--- config.mk ---
export PLATFORM = ihp-sg13g2
export DESIGN_NAME = oup_phyreg_access_ctrl
export DESIGN_NICKNAME = d
export VERILOG_FILES = /design/src/rtl/oup_phyreg_access_ctrl.sv
export SDC_FILE = /design/constraint.sdc
export NUM_CORES = 1
export LEC_CHECK = 0
export ABC_AREA = 1
export BUFFER_PORTS_ARGS = -buffer_cell sg13g2_buf_2
export CAP_MARGIN = 10
export CELL_PAD_IN_SITES_DETAIL_PLACEMENT = 0
export CELL_PAD_IN_SITES_GLOBAL_PLACEMENT = 2
export CORE_ASPECT_RATIO = 0.7
export CORE_MARGIN = 20
export CORE_UTILIZATION = 29
export DETAILED_ROUTE_END_ITERATION = 12
export PLACE_DENSITY_LB_ADDON = 0.1
export SETUP_SLACK_MARGIN = 0.05
export SLEW_MARGIN = 0
export SYNTH_ARGS = -nofsm -noshare
export SYNTH_HDL_FRONTEND = slang
export SYNTH_SLANG_ARGS = --single-unit
--- constraint.sdc ---
create_clock -name ulpi_clk_i -period 0.9 [get_ports ulpi_clk_i]
set_input_delay 0.09 -clock ulpi_clk_i [delete_from_list [all_inputs] [get_ports ulpi_clk_i]]
set_output_delay 0.09 -clock ulpi_clk_i [all_outputs]
set_load 0.05 [all_outputs]
--- src/rtl/oup_phyreg_access_ctrl.sv ---
// oup_phyreg_access_ctrl: sequences single PHY register reads/writes onto the ULPI sync-mode SM,
// retrying transactions the PHY aborts and returning exactly one response per request.
// Ports:
//   ulpi_clk_i, rst_i (async, active-low)
//   req_valid_i/req_ready_o/req_write_i/req_addr_i/req_wdata_i : request from link controller
//   rsp_valid_o/rsp_rdata_o/rsp_error_o                          : one-cycle response
//   instruction_o/exec_o/phyreg_o/phyreg_addr_o                  : command to the SM
//   exec_done_i/exec_aborted_i/phyreg_i/phyreg_addr_i            : completion from the SM
module oup_phyreg_access_ctrl #(
  parameter int MAX_RETRY      = 3,
  parameter int RETRY_GAP      = 2,
  parameter int TIMEOUT_CYCLES = 255
) (
  input  logic       ulpi_clk_i,
  input  logic       rst_i,
  input  logic       req_valid_i,
  output logic       req_ready_o,
  input  logic       req_write_i,
  input  logic [7:0] req_addr_i,
  input  logic [7:0] req_wdata_i,
  output logic       rsp_valid_o,
  output logic [7:0] rsp_rdata_o,
  output logic       rsp_error_o,
  output logic [7:0] instruction_o,
  output logic       exec_o,
  input  logic       exec_done_i,
  input  logic       exec_aborted_i,
  output logic [7:0] phyreg_o,
  output logic [7:0] phyreg_addr_o,
  input  logic [7:0] phyreg_i,
  input  logic [7:0] phyreg_addr_i
);
  localparam int RW = MAX_RETRY > 0 ? $clog2(MAX_RETRY + 1) : 1;
  localparam int GW = RETRY_GAP > 1 ? $clog2(RETRY_GAP) : 1;
  localparam int TW = TIMEOUT_CYCLES > 1 ? $clog2(TIMEOUT_CYCLES) : 1;
  typedef enum logic [2:0] {IDLE, ISSUE, WAIT, BACKOFF, RESP} state_e;
  state_e state_q, state_d;
  logic wr_q, wr_d, err_q, err_d;
  logic [7:0] addr_q, addr_d, wdata_q, wdata_d, rdata_q, rdata_d;
  logic [RW-1:0] retry_q, retry_d;
  logic [GW-1:0] gap_q, gap_d;
  logic [TW-1:0] tmo_q, tmo_d;
  logic ext, busy, accept;
  // Addresses from 0x2F upward go through the extended-register instruction.
  assign ext = addr_q >= 8'h2F;
  assign busy = state_q != IDLE;
  // Gated by reset so ready stays low while reset is held.
  assign req_ready_o = rst_i && state_q == IDLE;
  assign accept = req_valid_i && req_ready_o;
  assign instruction_o = busy ? {wr_q ? 2'b10 : 2'b11, ext ? 6'h2F : addr_q[5:0]} : 8'h00;
  assign phyreg_addr_o = busy ? addr_q : 8'h00;
  assign phyreg_o = busy && wr_q ? wdata_q : 8'h00;
  assign exec_o = state_q == ISSUE;
  assign rsp_valid_o = state_q == RESP;
  assign rsp_error_o = rsp_valid_o && err_q;
  assign rsp_rdata_o = rsp_valid_o ? rdata_q : 8'h00;
  always_ff @(posedge ulpi_clk_i or negedge rst_i) begin
    if (!rst_i) begin
      state_q <= IDLE;
      wr_q    <= 1'b0;
      err_q   <= 1'b0;
      addr_q  <= 8'h00;
      wdata_q <= 8'h00;
      rdata_q <= 8'h00;
      retry_q <= '0;
      gap_q   <= '0;
      tmo_q   <= '0;
    end else begin
      state_q <= state_d;
      wr_q    <= wr_d;
      err_q   <= err_d;
      addr_q  <= addr_d;
      wdata_q <= wdata_d;
      rdata_q <= rdata_d;
      retry_q <= retry_d;
      gap_q   <= gap_d;
      tmo_q   <= tmo_d;
    end
  end
  always_comb begin
    state_d = state_q;
    wr_d    = wr_q;
    err_d   = err_q;
    addr_d  = addr_q;
    wdata_d = wdata_q;
    rdata_d = rdata_q;
    retry_d = retry_q;
    gap_d   = gap_q;
    tmo_d   = tmo_q;
    case (state_q)
      IDLE: if (accept) begin
        wr_d    = req_write_i;
        addr_d  = req_addr_i;
        wdata_d = req_wdata_i;
        retry_d = '0;
        state_d = ISSUE;
      end
      ISSUE: begin
        tmo_d   = '0;
        state_d = WAIT;
      end
      WAIT: begin
        tmo_d = tmo_q + 1'b1;
        // Abort is checked first: a simultaneous done carries unreliable data.
        if (exec_aborted_i) begin
          if (retry_q == RW'(MAX_RETRY)) begin
            err_d   = 1'b1;
            rdata_d = 8'h00;
            state_d = RESP;
          end else begin
            retry_d = retry_q + 1'b1;
            gap_d   = '0;
            state_d = RETRY_GAP == 0 ? ISSUE : BACKOFF;
          end
        end else if (exec_done_i) begin
          err_d   = !wr_q && ext && phyreg_addr_i != addr_q;
          rdata_d = wr_q || err_d ? 8'h00 : phyreg_i;
          state_d = RESP;
        end else if (tmo_q == TW'(TIMEOUT_CYCLES - 1)) begin
          err_d   = 1'b1;
          rdata_d = 8'h00;
          state_d = RESP;
        end
      end
      BACKOFF: begin
        gap_d   = gap_q + 1'b1;
        state_d = gap_q == GW'(RETRY_GAP - 1) ? ISSUE : BACKOFF;
      end
      RESP: state_d = IDLE;
      default: state_d = IDLE;
    endcase
  end
endmodule

==> impl_metrics.json, run 1 <==
{
  "hp-class": "in -> reg",
  "first_pass_iters": 4,
  "clk_pin_slew_ps": 40,
  "grt_pass1_wl_um": 15100,
  "grtUsageTotal_pct": 5.78,
  "nFillCells": 718,
  "dieWidth_um": 176,
  "routedWlPerCell_um": 23.4,
  "crit_path_max_fanout": 8,
  "die_y_um": 135,
  "regArea_sq_um": 1970,
  "cts-buffers-inserted": 9,
  "synth.avg_cell_area_sq_um": 15.2,
  "p_leak_nw": 419,
  "synth_cell_types": 25,
  "grt_overflow": 0,
  "synth_top_area_share_pct": 52.0,
  "finalNonFillerCells": 417,
  "ant_nets": 0,
  "maxCapViolCount": 0,
  "finalCriticalPeriod_ps": 1130,
  "fin_skew_ps": 5.68,
  "synth.area.top_cells": "dfrbpq_1 (52%), nand2_1 (7.7%), nor2_1 (6.2%)",
  "finalMaxSlewViolations": 0,
  "yosysTopAreaCell": "dfrbpq_1",
  "cp_data_arrival_time_ps": 1250,
  "dp_hpwl_um": 7380,
  "layout.nets": 452,
  "multiInputGateArea_sq_um": 1920,
  "finalHoldViolCount": 0,
  "num_vias": 2073,
  "portBuffers": 73,
  "antenna_found_initial": 0,
  "ys_ff_latch": 40,
  "tns_ps": -11690,
  "slew_headroom_pct": 90.7,
  "ioPinCount": 74,
  "vias_per_cell": 4.97,
  "start_util_pct": 30.6,
  "cts.path.max_buffers": 2,
  "clk_latency_ps": 230,
  "outcome": "complete, but fails checks",
  "wl_um": 9760,
  "synth_cells": 247,
  "antenna_cells": 0,
  "rows": 24,
  "finalSetupViolCount": 75,
  "layout_setup_ws_ps": -234,
  "dpl.cell_count": 383,
  "rsz0062_at_grt": "yes",
  "end_kind": "flop",
  "max_freq_ghz": 0.882,
  "start_kind": "flop",
  "drt-initial-drc-count": 74,
  "worst_ep_required_time_ps": 1010,
  "layout-drive-gt1-share_pct": 54.0,
  "drc": 0,
  "irDropWorstVdd_mv": 20.3,
  "place_congestion": 0.533,
  "layout-area-overhead-vs-synth_pct": 74.9,
  "power_density_nw_per_um2": 1590,
  "cts-root-buf": "buf_4",
  "fin_crit_sh_pct": 126,
  "syn-num-nets": 285,
  "clock-sinks": 40,
  "layout_common_cells": "buf_2 (55), buf_8 (54), buf_1 (50)",
  "violations": "negative setup slack",
  "grt_max_degree": 9,
  "ys.warnings.count": 1,
  "dieArea_sq_um": 23900,
  "core-area_sq_um": 12300,
  "nWellTaps": 0,
  "crit_type": "reg -> reg",
  "drv_fanout": 0,
  "grt_pass1_vias": 2372,
  "tightest_slew_ps": 234,
  "cts_htree_levels": 3,
  "synthesis.area_sq_um": 3770,
  "cts_tree": "built",
  "final_common_cell": "buf_2",
  "synth-seq-area-share_pct": 52.0
}
==> stage by stage <==
| stage | power, mW | setup WS [ps] | hold WS [ps] | instance area, sq um | util [%] |
|---|---|---|---|---|---|
| final | 10.5 | -234 | 23.1 | 6590 | 53.4 |
| after global placement | 7.59 | -82.3 | 260 | 5190 | 42.1 |
| after CTS | 10.2 | -239 | 6.60 | 6310 | 51.2 |
| after global routing | 11.0 | -299 | 1.01 | 6590 | 53.4 |
| after floorplan | 6.21 | -116 | 187 | 3960 | - |
| after detailed placement | 7.60 | -98.1 | 259 | 5190 | 42.1 |
==> layer usage <==
metal / global-route usage, % / routed length [um] / vias up
Metal5: 0 / 0 / -
Metal3: 10.1 / 4480 / 12
Metal2: 13.4 / 5220 / 897
Metal4: 0 / 54 / 0
Metal1: - / - / 1164
==> report_power, final <==
part | switching, mW | total, mW | internal, mW
combinational | 2.92 | 6.11 | 3.18
sequential | 0.271 | 3.49 | 3.22
clock | 0.440 | 0.870 | 0.429
total | 3.64 | 10.5 | 6.84
==> state kept, by name, indices dropped and copies added, names as in the netlist <==
name	count
addr_q	8
err_q	1
rdata_q	8
wdata_q	8
tmo_q	8
wr_q	1
gap_q	1
retry_q	2
state_q	3
==> cells by family (layout without fill, tap and decap cells) <==
| kind of cell | after synthesis | after routing | share of synthesized area, % |
|---|---|---|---|
| simple gates | 133 | 133 | 29.4 |
| flops | 40 | 40 | 52.0 |
| buf+inv | 32 | 202 | 5.20 |
| compound gates | 26 | 26 | 6.41 |
| xor+xnor | 8 | 8 | 3.08 |
| mux | 8 | 8 | 3.85 |
==> final timing paths <==
check                             from    endpoint  slack [ps]  cells past startpoint
min in group asynchronous        rst_i  rdata_q[2]         160                      2
hold / removal             phyreg_i[2]  rdata_q[2]          20                      3
setup reg to reg            state_q[2]  wdata_q[6]        -230                      7
setup / recovery            state_q[2]  wdata_q[6]        -230                      7
max in group asynchronous        rst_i  wdata_q[5]         430                      3
hold reg to reg             rdata_q[3]  rdata_q[3]         290                      2
==> what timing repair did <==
item,CTS,global route
gates resized for setup,133,44
pin swaps,20,30
hold buffers,0,2
hold endpoints to repair,0,2
setup buffers,19,7
setup endpoints to repair,74,76
==> cell type report <==
| class | instances | share of cell area, % |
|---|---|---|
| timing repair buffer | 162 | 35.6 |
| sequential | 40 | 30.0 |
| multi-input combinational | 175 | 29.1 |
| inverter | 26 | 2.81 |
| clock buffer | 14 | 2.53 |
==> synth_stat cells <==
library cell,instances
buf_4,1
nor2_2,1
xnor2_1,8
nand2_2,1
a21o_1,1
mux2_1,8
dfrbpq_1,40
nand2b_1,6
nor2_1,32
nor2b_1,18
nand3_1,20
nand4_1,3
nand2b_2,1
inv_1,26
a21oi_1,17
a22oi_1,1
buf_1,3
and2_1,1
or2_1,1
buf_2,2
nand2_1,40
o21ai_1,7
nor3_1,6
and3_1,1
nor3_2,2
==> worst max-delay path: stages, from the launching register on <==
cell	delay [ps]
dfrbpq_2	200
nor3_2	160
buf_1	110
buf_2	70
nand3_1	130
buf_8	150
buf_16	90
mux2_1	120
(Power assumes the default switching activity.)
==> run 2, diff against run 1 <==
--- a/config.mk
+++ b/config.mk
@@ -12,7 +12,7 @@
 export CELL_PAD_IN_SITES_GLOBAL_PLACEMENT = 2
 export CORE_ASPECT_RATIO = 0.7
 export CORE_MARGIN = 20
-export CORE_UTILIZATION = 29
+export CORE_UTILIZATION = 32
 export DETAILED_ROUTE_END_ITERATION = 12
 export PLACE_DENSITY_LB_ADDON = 0.1
 export SETUP_SLACK_MARGIN = 0.05
==> constraint.sdc (replaced) <==
create_clock -name ulpi_clk_i -period 1.1 [get_ports ulpi_clk_i]
set_input_delay 0.165 -clock ulpi_clk_i [delete_from_list [all_inputs] [get_ports ulpi_clk_i]]
set_output_delay 0.165 -clock ulpi_clk_i [all_outputs]
set_load 0.05 [all_outputs]
==> run 2 against run 1 <==
Net effect: sequential power is 18% lower; largest cell class unchanged; wire length is 6.2% lower; the run still ends with negative setup slack unresolved; global-route usage is 0.25 points lower; worst hold slack better by 82 ps; first-iteration DRC count is 12% lower; critical path depth is 2 lower; critical endpoint is now instruction_o[3]; clock-buffer cell count is 2 higher; register-to-register slack better by 190 ps; total power is 22% lower; clock skew is 2.5 ps higher; non-clock buffer count is 29 lower; worst setup slack better by 130 ps.
==> impl_metrics.json, run 2 (same netlist as run 1, synthesis figures left out) <==
{
  "crit_path_max_fanout": 8,
  "r2r-end": "wdata_q[3]",
  "drt-initial-drc-count": 65,
  "clock-sinks": 40,
  "r2r_setup_slack_ps": -40,
  "dieWidth_um": 170,
  "layout_setup_ws_ps": -99.6,
  "fin_total_pwr_mw": 8.19,
  "core-area_sq_um": 11200,
  "layout-drive-gt1-share_pct": 49.2,
  "cts-buffers-inserted": 9,
  "place_congestion": 0.539,
  "clk_pin_slew_ps": 40,
  "slew_headroom_pct": 92.2,
  "irDropWorstVdd_mv": 19.1,
  "first_pass_iters": 4,
  "outcome": "complete, but fails checks",
  "worstReg2RegStart": "state_q[0]",
  "finalMaxSlewViolations": 0,
  "layout.nets": 423,
  "end_kind": "output pin",
  "layout-area-overhead-vs-synth_pct": 63.9,
  "start_kind": "flop",
  "cts_htree_levels": 3,
  "fin_skew_ps": 8.17,
  "nWellTaps": 0,
  "cts_tree": "built",
  "routedWlPerCell_um": 23.5,
  "finalCriticalPeriod_ps": 1200,
  "worstHoldStart": "req_addr_i[5]",
  "final_cell_area_sq_um": 6170,
  "fin_crit_sh_pct": 109,
  "postCtsHoldBufs": 0,
  "layout_common_cells": "buf_2 (52), buf_8 (45), dfrbpq_1 (36)",
  "hold_slack_ps": 105,
  "grt_max_degree": 9,
  "min_to": "addr_q[5]",
  "portBuffers": 73,
  "rows": 23,
  "finalHoldViolCount": 0,
  "p_leak_nw": 368,
  "crit_type": "reg -> out",
  "max_freq_ghz": 0.834,
  "grt_pass1_wl_um": 13600,
  "cp_data_arrival_time_ps": 1030,
  "maxCapViolCount": 0,
  "drc": 0,
  "ant_nets": 0,
  "grt_overflow": 0,
  "tightest_slew_ps": 196,
  "hp-class": "in -> reg",
  "cts-root-buf": "buf_4",
  "num_vias": 1957,
  "dp_hpwl_um": 6900,
  "drv_fanout": 0,
  "worst_ep_required_time_ps": 940,
  "finalSetupViolCount": 40,
  "ioPinCount": 74,
  "cts.path.max_buffers": 2,
  "reg2reg_depth": 6,
  "finalNonFillerCells": 390,
  "final_common_cell": "buf_2",
  "rsz0062_at_grt": "yes",
  "grtUsageTotal_pct": 5.52,
  "clk_latency_ps": 230,
  "dpl.cell_count": 341,
  "power_density_nw_per_um2": 1330,
  "die_y_um": 131,
  "antenna_cells": 0,
  "wl_um": 9150,
  "start_util_pct": 33.6,
  "place_area_sq_um": 4710,
  "grt_pass1_vias": 2089,
  "dieArea_sq_um": 22200,
  "violations": "negative setup slack",
  "vias_per_cell": 5.02,
  "hold_depth": 3,
  "antenna_found_initial": 0
}
==> run 2: cell types whose count changed in the layout (fill, tap and decap cells not counted), moves of 9 or more <==
cell / delta
buf_1: -16
buf_8: -9
nand2_1: +12
nand2_2: -12
==> run 2: how the worst max path moves through the flow <==
stage / slack (ps) / endpoint / start
6_report: -100 / instruction_o[3] / state_q[0]
3_5_place_dp: 30 / instruction_o[1] / addr_q[3]
5_1_grt: -190 / instruction_o[0] / addr_q[7]
2_1_floorplan: -90 / instruction_o[1] / state_q[0]
3_3_place_gp: 50 / instruction_o[1] / addr_q[3]
4_1_cts: -90 / instruction_o[3] / state_q[2]
==> run 2: per-layer routing <==
layer | GRT usage [%] | share of wire [%] | routed length, um
Metal5 | 0 | 0 | 0
Metal4 | 0 | 0.85 | 78
Metal3 | 9.82 | 47 | 4260
Metal2 | 12.5 | 53 | 4820
==> run 2: final cells by class <==
class | count | area (sq um)
flip-flops and latches | 40 | 1970
repair buffers | 133 | 2010
fillers | 651 | 5050
multi-input cells | 175 | 1840
clock buffers | 16 | 181
inverters | 26 | 167
==> run 2: critical path, cell delays in order (launching register included) <==
cell and delay, ps:
dfrbpq_2 190, nor3_2 190, buf_8 150, nor2_2 60
a21o_2 140, buf_8 90
==> run 2: report_power, final <==
group	internal [mW]	switching (mW)	total [mW]
Clock	0.371	0.340	0.712
Combinational	2.34	2.29	4.63
Sequential	2.63	0.224	2.85
==> run 2: timing repair <==
action / 4_1_cts / 5_1_grt
setup buffers: 21 / 13
cloned: 0 / 0
setup endpoints to repair: 43 / 67
gates resized for setup: 91 / 76
pin swaps: 6 / 24
==> run 2: stage by stage <==
step | setup WS (ps) | TNS, ps | util [%]
final | -99.6 | -1560 | 55.0
after global routing | -188 | -4910 | 55.0
after CTS | -88.9 | -1260 | 50.0
after detailed placement | 30.6 | 0 | 41.9
after global placement | 45.9 | 0 | 41.9
after floorplan | -85.7 | -171 | -
